--- config.mk ---
export PLATFORM = asap7
export DESIGN_NAME = imem_load_controller
export DESIGN_NICKNAME = d
export VERILOG_FILES = /design/src/rtl/imem_ctrl_pkg.sv /design/src/rtl/imem_load_controller.sv
export SDC_FILE = /design/constraint.sdc
export NUM_CORES = 1
export LEC_CHECK = 0
export BUFFER_PORTS_ARGS = -buffer_cell BUFx2_ASAP7_75t_R
export CORE_UTILIZATION = 30
export CORNER = BC
export CTS_BUF_LIST = BUFx4_ASAP7_75t_R
export DETAILED_ROUTE_END_ITERATION = 6
export MAX_ROUTING_LAYER = M5
export PLACE_DENSITY = 0.52
export SYNTH_ARGS = -nofsm -noshare
export SYNTH_HDL_FRONTEND = slang
export SYNTH_SLANG_ARGS = --single-unit
export TNS_END_PERCENT = 1
--- constraint.sdc ---
# times in ps, capacitances in fF
create_clock -name clk -period 400 [get_ports clk]
set_input_delay 0 -clock clk [delete_from_list [all_inputs] [get_ports clk]]
set_output_delay 0 -clock clk [all_outputs]
set_load 1 [all_outputs]
--- src/rtl/imem_ctrl_pkg.sv ---
// Shared definitions for the instruction-memory boot loader.
//   state_t     : FSM encoding, also exported on the debug state port
//   MEM_BYTES_D : default instruction memory size in bytes
//   CSUM_W      : width of the additive image checksum
package imem_ctrl_pkg;

    typedef enum logic [2:0] {
        ST_IDLE  = 3'd0,
        ST_LOAD  = 3'd1,
        ST_CHECK = 3'd2,
        ST_RUN   = 3'd3,
        ST_ERROR = 3'd4
    } state_t;

    localparam int unsigned MEM_BYTES_D = 1024;
    localparam int unsigned CSUM_W      = 8;

endpackage

--- src/rtl/imem_load_controller.sv ---
// Boot-time sequencer: holds the core in reset, streams a program image
// byte by byte into instruction memory from address 0, verifies a mod-256
// additive checksum and then releases the core, handing the memory address
// port over to the core PC.
//
// Ports:
//   clk, rst             clock, synchronous active-low reset
//   load_start           one-cycle load request (load_len/load_csum sampled)
//   load_len, load_csum  image length in bytes, expected mod-256 byte sum
//   s_valid/s_data       byte source; s_ready high while in LOAD
//   pc_addr              core PC, drives imem_addr while running
//   imem_addr/we/wdata   instruction memory write port (registered write)
//   core_hold            1 = core held in reset
//   load_done/load_err   verified-and-running / load failed
//   state                FSM state for debug
module imem_load_controller
    import imem_ctrl_pkg::*;
#(
    parameter int unsigned MEM_BYTES = MEM_BYTES_D,
    parameter int unsigned ADDR_W    = 32,
    parameter int unsigned LEN_W     = 16
) (
    input  logic              clk,
    input  logic              rst,
    input  logic              load_start,
    input  logic [LEN_W-1:0]  load_len,
    input  logic [CSUM_W-1:0] load_csum,
    input  logic              s_valid,
    input  logic [7:0]        s_data,
    output logic              s_ready,
    input  logic [ADDR_W-1:0] pc_addr,
    output logic [ADDR_W-1:0] imem_addr,
    output logic              imem_we,
    output logic [7:0]        imem_wdata,
    output logic              core_hold,
    output logic              load_done,
    output logic              load_err,
    output logic [2:0]        state
);

    localparam logic [LEN_W-1:0] MAX_LEN = LEN_W'(MEM_BYTES);

    state_t              r_state;
    state_t              w_next_state;
    logic [LEN_W-1:0]    r_len;
    logic [LEN_W-1:0]    r_count;
    logic [LEN_W-1:0]    r_waddr;
    logic [CSUM_W-1:0]   r_csum;
    logic [CSUM_W-1:0]   r_sum;
    logic                r_we;
    logic [7:0]          r_wdata;
    logic                w_accept;
    logic                w_last;
    logic                w_start_load;

    assign s_ready    = (r_state == ST_LOAD);
    assign w_accept   = s_valid & s_ready;
    assign w_last     = (r_count == r_len - 1'b1);

    assign imem_addr  = (r_state == ST_RUN) ? pc_addr : ADDR_W'(r_waddr);
    assign imem_we    = r_we;
    assign imem_wdata = r_wdata;
    assign core_hold  = (r_state != ST_RUN);
    assign load_done  = (r_state == ST_RUN);
    assign load_err   = (r_state == ST_ERROR);
    assign state      = r_state;

    always_comb begin
        w_next_state = r_state;
        w_start_load = 1'b0;
        case (r_state)
            // RUN and ERROR accept a new request exactly like IDLE does.
            ST_IDLE, ST_RUN, ST_ERROR: begin
                if (load_start) begin
                    if (load_len == '0) begin
                        w_next_state = ST_RUN;
                    end else if (load_len > MAX_LEN) begin
                        w_next_state = ST_ERROR;
                    end else begin
                        w_next_state = ST_LOAD;
                        w_start_load = 1'b1;
                    end
                end
            end
            ST_LOAD: begin
                if (w_accept && w_last) begin
                    w_next_state = ST_CHECK;
                end
            end
            ST_CHECK: begin
                w_next_state = (r_sum == r_csum) ? ST_RUN : ST_ERROR;
            end
            default: begin
                w_next_state = ST_IDLE;
            end
        endcase
    end

    always_ff @(posedge clk) begin
        if (!rst) begin
            r_state <= ST_IDLE;
            r_len   <= '0;
            r_count <= '0;
            r_waddr <= '0;
            r_csum  <= '0;
            r_sum   <= '0;
            r_we    <= 1'b0;
            r_wdata <= '0;
        end else begin
            r_state <= w_next_state;
            // Write port lags acceptance by one cycle; the address is the
            // pre-increment byte count.
            r_we    <= w_accept;
            if (w_accept) begin
                r_wdata <= s_data;
                r_waddr <= r_count;
                r_count <= r_count + 1'b1;
                r_sum   <= r_sum + s_data;
            end
            if (w_start_load) begin
                r_len   <= load_len;
                r_csum  <= load_csum;
                r_count <= '0;
                r_sum   <= '0;
            end
        end
    end

endmodule

==> results of run 1 <==
[routing by layer]
| metal | GRT usage | vias to the layer above | wire [µm] |
|---|---|---|---|
| M1 | - | 2000 | - |
| M6 | - | 0 | 0 |
| M3 | 0.104 | 238 | 550 |
| M2 | 0.155 | 2495 | 606 |
| M7 | - | - | 0 |
| M4 | 0.0207 | 43 | 124 |
| M5 | 0.0198 | 0 | 44 |
[worst reg2reg max path: cells and delay by family, from the launching register on]
kind,cells,stage delay (ps)
DFF,1,50
AOI/OAI and AO/OA,1,21
and+or+nand+nor,4,131
buffers and inverters,4,82
[cell usage after synthesis]
cell type	instances
XNOR2x1	1
XOR2x2	13
OR3x1	10
NOR3x1	2
AND3x1	25
AOI21x1	4
OA21x2	4
AND4x2	1
INVx2	1
BUFx3	1
NOR2x1	27
OR2x6	1
AO21x1	31
OR5x1	6
AND2x2	25
OR5x2	1
MAJx2	2
AO31x2	1
AND3x2	1
NAND3x1	3
AOI221x1	1
OR3x2	1
OR2x2	10
FAx1	5
OR3x4	1
INVx1	48
AND5x1	2
AND2x4	1
OAI21x1	9
AOI211x1	2
XNOR2x2	18
BUFx2	32
DFFHQNx1	76
OR4x2	1
AND4x1	8
OR4x1	8
OA211x2	51
NAND2x1	55
OR2x4	2
[metrics by stage]
| step | instances | setup slack (ps) | hold WS (ps) | util |
|---|---|---|---|---|
| after floorplan | 491 | 121 | -0.538 | - |
| after global placement | 682 | 115 | 15.7 | 0.349 |
| after detailed placement | 682 | 108 | 15.6 | 0.349 |
| after CTS | 777 | 113 | 1.09 | 0.385 |
| after global routing | 777 | 97.9 | 0.193 | 0.385 |
| final | 777 | 108 | 2.92 | 0.385 |
[cell type report]
type | count | share of cell area
Tap cell | 106 | 0.0391
Sequential cell | 76 | 0.280
Inverter | 49 | 0.0273
Clock buffer | 9 | 0.0116
Multi-Input combinational cell | 333 | 0.452
Timing Repair Buffer | 197 | 0.183
Clock inverter | 7 | 0.00682
[timing repair]
action                                  4_1_cts  5_1_grt
hold buffers                                 79        0
endpoints found under the hold margin        37        0
endpoints found under the setup margin        0        0
gates resized for setup                       0        0
[state kept, by name, summed over array words and instances, names as in the netlist]
signal	flops
state	3
r_waddr	16
r_csum	8
imem_we	1
r_len	16
r_sum	8
r_count	16
imem_wdata	8
[power breakdown]
part / internal [mW] / leakage [nW] / switching (mW)
sequential: 0.317 / 12.5 / 0.0175
clock: 0.0631 / 1.06 / 0.110
combinational: 0.105 / 39.8 / 0.0844
[kinds of logic after synthesis]
| family | count (synthesis) | share of synthesized area |
|---|---|---|
| DFF | 76 | 0.355 |
| xor gates and xnor gates | 32 | 0.0824 |
| buffers and inverters | 82 | 0.0733 |
| AOI/OAI and AO/OA | 103 | 0.182 |
| adders and majority gates | 7 | 0.0205 |
| and+or+nand+nor | 191 | 0.287 |
[path summary, 6_finish.rpt]
check | start | end | cells past startpoint
setup / recovery | state[1]$_SDFFE_PN0P_ | r_len[6]$_SDFFE_PN0P_ | 9
hold / removal | s_data[4] | imem_wdata[4]$_SDFFE_PN0P_ | 4
setup reg to reg | state[1]$_SDFFE_PN0P_ | r_len[6]$_SDFFE_PN0P_ | 9
hold reg to reg | r_len[15]$_SDFFE_PN0P_ | r_len[15]$_SDFFE_PN0P_ | 1
==> impl_metrics.yaml, run 1 <==
status:
  outcome: "completed"
finish:
  multi_input_area_um2: 35.7
  final_cell_mix: "BUFx2, DFFHQNx1, NAND2x1"
  nNetsFinal: 739
  num_antenna_cells: 0
  drive_above_1_share: 0.519
  seq_area_um2: 22.2
  syn2layout_area_growth_pct: 26.6
  finalInstanceArea_um2: 79.1
  fill_cells: 1037
  final_common_cell: "BUFx2"
place:
  io_buffers: 115
  dpl.hpwl_um: 995
  place_area_um2: 71.8
  place.gp.congestion: 0.593
synthesis:
  synth_top_area_frac: 0.355
  ys_seq_area_frac: 0.355
  syn_area_um2: 62.5
  synth_cell_types: 39
  synth-seq-cells: 76
  syn_nets: 564
  synthTopCellsByArea: "DFFHQNx1, OA211x2, NAND2x1, XNOR2x2, AO21x1"
  synth_cells: 491
  yosysTopAreaCell: "DFFHQNx1"
  synth_area_per_cell_um2: 0.127
  yosysWarnings: 1
timing:
  grt_setup_unrepaired: "false"
  tns_ps: 0
  slew_violations: 0
  maxSlewHeadroom: 0.580
  worstMarginPinSlew_ps: 134
  fin_crit_sh: 0.731
  hold_viol: 0
  setup_viol: 0
  finClkSkew_ps: 2.81
  layout_min_cycle_time_ps: 292
  clock.fmax_mhz: 3420
cts:
  cts_setup_buffers: 0
  cts_tree: "built"
  clk_pin_slew_ps: 19
  cts_buffers: 9
  clk_latency_ps: 48
  htreeDepth: 3
  root_buffer: "BUFx4"
  clock-sinks: 76
  clockBufferDepth: 2
routing:
  first_pass_iters: 4
  wirelength_mm: 1.32
  wl_per_cell_um: 1.70
  drtAntennaViolNets: 0
  drc: 0
  num_vias: 4776
  drt-initial-drc-count: 132
  routed_via_density: 6.15
global_routing:
  grt_start_max_net_pins: 55
  grt_overflow_total: 0
  grt_usage: 0.0789
  grt_first_pass_wirelength_mm: 2.12
  grt_pass1_vias: 4599
critical_path:
  cp_num_buf_inv: 4
  crit_path_max_incr_delay_ps: 66
  cp-end-kind: "flip-flop"
  startpoint_type: "flip-flop"
  crit_type: "reg2reg"
  crit_fanout: 26
  cpLargestDelayFamily: "simple AND/OR/NAND/NOR gates"
  crit_slowest_cell: "OR4x1"
  crit_chain: "INVx1 -> AND3x2 -> INVx2 -> AND2x2 -> OR4x1 -> BUFx6f -> NAND2x1 -> OA211x2 -> BUFx2"
  required_ps: 440
  rrSetupSlack_ps: 108
  arrival_ps: 333
job:
  drv_cap: 0
pwr:
  report.power.total_mw: 0.696
  vdd_drop_max_uv: 2060
  power_density_mw_per_mm2: 8810
  total_leakage_power_nw: 53.3
floorplan:
  pin_count: 116
  die_area_um2: 270
  die_h_um: 16.4
  core_um2: 206
  start_util: 0.304
  die_w_um: 16.4
  rows: 53
min_path:
  min_path_type: "in2reg"
Note: power is estimated with default switching activity, not from simulation.
==> run 2, diff against run 1 <==
==> constraint.sdc (replaced) <==
# times in ps, capacitances in fF
create_clock -name clk -period 305 [get_ports clk]
set_input_delay 0 -clock clk [delete_from_list [all_inputs] [get_ports clk]]
set_output_delay 0 -clock clk [all_outputs]
set_load 1 [all_outputs]
==> run 2 against run 1 <==
Compared with the run above: clock skew is 0.56 ps higher; register-to-register slack worse by 79 ps; sequential power is 31% higher; final cell count rose by 1.2%; clock-buffer cell count did not move; largest cell class unchanged; critical endpoint is now r_sum[7]$_SDFFE_PP0P_.
==> impl_metrics.yaml, run 2 (synthesis gave the netlist of run 1 again) <==
status:
  outcome: "completed"
routing:
  routed_via_density: 6.12
  drtAntennaViolNets: 0
  wirelength_mm: 1.37
  drc: 0
  num_vias: 4807
  wl_m3_um: 565
  wl_m4_um: 119
  drt-initial-drc-count: 109
  wl_per_cell_um: 1.74
  first_pass_iters: 4
  wl_m2_um: 638
global_routing:
  grtUsagem3: 0.107
  grt_usage: 0.0803
  m4_usage: 0.0216
  grt_pass1_vias: 4662
  grt_first_pass_wirelength_mm: 2.15
  gr-max-usage-layer: "M2"
  grt_start_max_net_pins: 51
  grt.m2_usage: 0.157
  grt_overflow_total: 0
finish:
  finalInstanceArea_um2: 79.7
  syn2layout_area_growth_pct: 27.6
  final_cell_mix: "BUFx2, DFFHQNx1, NAND2x1"
  num_antenna_cells: 0
  final_common_cell: "BUFx2"
  nNetsFinal: 748
  fill_cells: 1028
  biggestRegsByFlops: "r_count (16), r_len (16), r_waddr (16)"
  drive_above_1_share: 0.525
pwr:
  p_int_mw: 0.636
  vdd_drop_max_uv: 2330
  total_leakage_power_nw: 54.1
  report.power.total_mw: 0.916
  p_switching_mw: 0.280
  p_comb_frac: 0.274
  swShare: 0.306
  power_density_mw_per_mm2: 11500
  clkPwrFrac: 0.248
  seqPwrFrac: 0.478
timing:
  layout_min_cycle_time_ps: 277
  grt_setup_unrepaired: "false"
  maxSlewHeadroom: 0.606
  hold_viol: 0
  clock.fmax_mhz: 3610
  tns_ps: 0
  setup_viol: 0
  fin_crit_sh: 0.907
  slew_violations: 0
  finClkSkew_ps: 3.37
  worstMarginPinSlew_ps: 126
floorplan:
  die_w_um: 16.4
  rows: 53
  die_h_um: 16.4
  start_util: 0.304
  pin_count: 116
  die_area_um2: 270
  core_um2: 206
job:
  drv_cap: 0
place:
  io_buffers: 115
  dpl.hpwl_mm: 1.01
  place_area_um2: 72.2
  place.gp.congestion: 0.607
critical_path:
  rrSetupSlack_ps: 28
  crit_type: "reg2reg"
  required_ps: 345
  arrival_ps: 316
  crit_path_max_incr_delay_ps: 41
  cpLargestDelayFamily: "adder cells"
  crit_fanout: 2
  crit_chain: "INVx1 -> AND2x2 -> FAx1 -> INVx1 -> MAJx2 -> MAJx2 -> FAx1 -> INVx1 -> FAx1 -> FAx1 -> XNOR2x2 -> OR3x1 -> AND3x1"
  cp_num_buf_inv: 3
  worst_path_most_repeated_cell: "FAx1"
  startpoint_type: "flip-flop"
  crit_slowest_cell: "DFFHQNx1"
  cp-end-kind: "flip-flop"
min_path:
  min_path_type: "in2reg"
cts:
  clk_latency_ps: 49
  cts_buffers: 9
  clk_pin_slew_ps: 18
  root_buffer: "BUFx4"
  clock-sinks: 76
  clockBufferDepth: 2
  htreeDepth: 3
  cts_tree: "built"
==> run 2: cell count changes in the layout (fill, tap and decap cells not counted), sizes merged <==
cell	delta
BUF	+9
==> run 2: routing by layer <==
metal / vias to the layer above / part of all wire
M1: 2018 / -
M2: 2520 / 0.47
M4: 49 / 0.087
M3: 220 / 0.41
M7: - / 0
M5: 0 / 0.035
M6: 0 / 0
==> run 2: metrics by stage <==
stage | hold slack [ps] | instances | worst slack, ps | utilization
6_report | 3.92 | 786 | 28.2 | 0.388
3_3_place_gp | 16.0 | 687 | 30.0 | 0.351
2_1_floorplan | -0.538 | 491 | 26.2 | -
4_1_cts | 0.190 | 784 | 28.5 | 0.387
5_1_grt | 1.22 | 786 | 18.0 | 0.388
3_5_place_dp | 16.1 | 687 | 25.5 | 0.351
==> run 2: power groups by stage <==
stage / logic, mW / clock network [mW] / registers, mW
final: 0.251 / 0.227 / 0.438
after global routing: 0.264 / 0.242 / 0.439
after CTS: 0.251 / 0.232 / 0.438
after detailed placement: 0.231 / 0 / 0.452
after global placement: 0.229 / 0 / 0.452
after floorplan: 0.170 / 0 / 0.450
==> run 2: what timing repair did <==
item,CTS,global route
endpoints found under the hold margin,49,2
setup buffers,0,0
resized for setup,0,0
hold buffers,81,2
==> run 2: worst reg2reg max path, stage delays in order (launching register included) <==
cell	delay [ps]
DFFHQNx1	41
INVx1	7
AND2x2	15
FAx1	24
INVx1	12
MAJx2	22
MAJx2	21
FAx1	15
INVx1	12
FAx1	22
FAx1	21
XNOR2x2	27
OR3x1	13
AND3x1	18
==> run 2: layout make-up <==
cell class                      instances  area [µm²]  share of cell area
Clock inverter                          7       0.525             0.00658
Timing Repair Buffer                  206        15.1               0.190
Tap cell                              106        3.09              0.0388
Multi-Input combinational cell        333        35.7               0.448
Sequential cell                        76        22.2               0.278
Inverter                               49        2.16              0.0271
Clock buffer                            9       0.919              0.0115
==> run 2: path summary, 6_finish.rpt <==
path                            cells after the start              startpoint                    endpoint
worst max-delay path                               13   r_sum[0]$_SDFFE_PP0P_       r_sum[7]$_SDFFE_PP0P_
worst min-delay path                                4               s_data[5]  imem_wdata[5]$_SDFFE_PN0P_
worst max register to register                     13   r_sum[0]$_SDFFE_PP0P_       r_sum[7]$_SDFFE_PP0P_
worst min register to register                      1  r_len[15]$_SDFFE_PN0P_      r_len[15]$_SDFFE_PN0P_
==> run 3, diff against run 2 <==
--- a/config.mk
+++ b/config.mk
@@ -12,6 +12,7 @@
 export DETAILED_ROUTE_END_ITERATION = 6
 export MAX_ROUTING_LAYER = M5
 export PLACE_DENSITY = 0.52
+export RECOVER_POWER = 100
 export SYNTH_ARGS = -nofsm -noshare
 export SYNTH_HDL_FRONTEND = slang
 export SYNTH_SLANG_ARGS = --single-unit
==> run 3 against run 2 <==
Compared with the run above: sequential share of layout area is 0.056 points higher; cell area is 0.20% lower; sequential power hardly changed; sequential cell count stayed put; first-iteration DRC count is 2.8% lower; largest power group unchanged.
==> impl_metrics.yaml, run 3 (synthesis gave the netlist of run 1 again) <==
floorplan:
  die_h_um: 16.4
  die_area_um2: 270
  pin_count: 116
  rows: 53
  core_um2: 206
  die_w_um: 16.4
  start_util: 0.304
min_path:
  min_path_type: "in2reg"
timing:
  worstMarginPinSlew_ps: 163
  finClkSkew_ps: 3.29
  setup_viol: 0
  fin_crit_sh: 0.916
  slew_violations: 0
  tns_ps: 0
  fin_ws_ps: 25.6
  grt_setup_unrepaired: "false"
  hold_viol: 0
  maxSlewHeadroom: 0.490
  layout_min_cycle_time_ps: 279
  clock.fmax_mhz: 3580
routing:
  drc: 0
  wl_m4_um: 116
  drt-initial-drc-count: 106
  wl_m2_um: 643
  wirelength_mm: 1.37
  num_vias: 4765
  wl_per_cell_um: 1.75
  top_layer_used: "M5"
  first_pass_iters: 3
  drtAntennaViolNets: 0
  routed_via_density: 6.06
  wl_m3_um: 566
critical_path:
  arrival_ps: 279
  crit_type: "reg2out"
  rrSetupSlack_ps: 29
  required_ps: 305
  startpoint_type: "flip-flop"
  crit_fanout: 49
  cp-end-kind: "primary output"
status:
  outcome: "completed"
cts:
  cts_tree: "built"
  clk_pin_slew_ps: 18
  clk_latency_ps: 49
  cts_buffers: 9
  clockBufferDepth: 2
  root_buffer: "BUFx4"
  cts_setup_buffers: 0
  clock-sinks: 76
  htreeDepth: 3
finish:
  final_cell_mix: "BUFx2, DFFHQNx1, NAND2x1"
  syn2layout_area_growth_pct: 27.4
  drive_above_1_share: 0.521
  num_antenna_cells: 0
  multi_input_area_um2: 35.6
  biggestRegsByFlops: "r_count (16), r_len (16), r_waddr (16)"
  seq_area_um2: 22.2
  fill_cells: 1034
  finalInstanceArea_um2: 79.5
  nNetsFinal: 748
  final_common_cell: "BUFx2"
pwr:
  total_leakage_power_nw: 53.7
  power_density_mw_per_mm2: 11500
  p_int_mw: 0.637
  seqPwrFrac: 0.478
  vdd_drop_max_uv: 2340
  p_switching_mw: 0.279
  swShare: 0.305
  clkPwrFrac: 0.248
  p_comb_frac: 0.275
  report.power.total_mw: 0.916
place:
  dp_slack_ps: 25.5
  dpl.hpwl_mm: 1.01
  place_area_um2: 72.2
  place.gp.congestion: 0.607
  io_buffers: 115
global_routing:
  grt_overflow_total: 0
  grt_usage: 0.0803
  grt_first_pass_wirelength_mm: 2.15
  grt_start_max_net_pins: 51
  grt_pass1_vias: 4662
job:
  drv_cap: 0
run 3: cell type report:
class | count | area share
clock inverters | 7 | 0.00660
inverters | 49 | 0.0269
multi-input cells | 333 | 0.448
repair buffers | 206 | 0.190
well taps | 106 | 0.0389
flip-flops and latches | 76 | 0.279
clock buffers | 9 | 0.0115
run 3: worst max-delay path, stage by stage, from the launching register on:
cell and delay [ps]:
DFFHQNx1 51, INVx1 22, AND3x1 25, BUFx2 56
NOR2x1 21, AO21x1 20, BUFx2 15
run 3: metrics by stage:
stage / hold WS (ps) / std cells / utilization
after floorplan: -0.538 / 491 / -
after global placement: 16.0 / 687 / 0.351
after detailed placement: 16.1 / 687 / 0.351
after CTS: 0.190 / 784 / 0.387
after global routing: 1.22 / 786 / 0.387
final: 3.95 / 786 / 0.387
run 3: repair_timing:
item                                    4_1_cts  5_1_grt
gates resized for setup                       0        0
hold endpoints to repair                     49        2
hold buffers                                 81        2
endpoints found under the setup margin        0        0
run 3: worst paths after layout:
| kind | endpoint | from | cells past startpoint |
|---|---|---|---|
| worst max-delay path | imem_addr[15] | state[0]$_SDFFE_PN0P_ | 6 |
| worst max register to register | r_sum[7]$_SDFFE_PP0P_ | r_sum[0]$_SDFFE_PP0P_ | 13 |
| worst min register to register | r_len[15]$_SDFFE_PN0P_ | r_len[15]$_SDFFE_PN0P_ | 1 |
| worst min-delay path | imem_wdata[5]$_SDFFE_PN0P_ | s_data[5] | 4 |
run 3: power groups by stage:
stage / clock, mW / combinational, mW / sequential, mW
detailed placement: 0 / 0.231 / 0.452
global route: 0.242 / 0.265 / 0.439
CTS: 0.232 / 0.251 / 0.438
global placement: 0 / 0.229 / 0.452
floorplan: 0 / 0.170 / 0.450
finish: 0.227 / 0.252 / 0.438
run 3: metal layers:
layer	vias to the layer above	track usage
M2	2493	0.157
M7	-	-
M5	0	0.0188
M1	2017	-
M4	47	0.0216
M3	208	0.107
M6	0	-
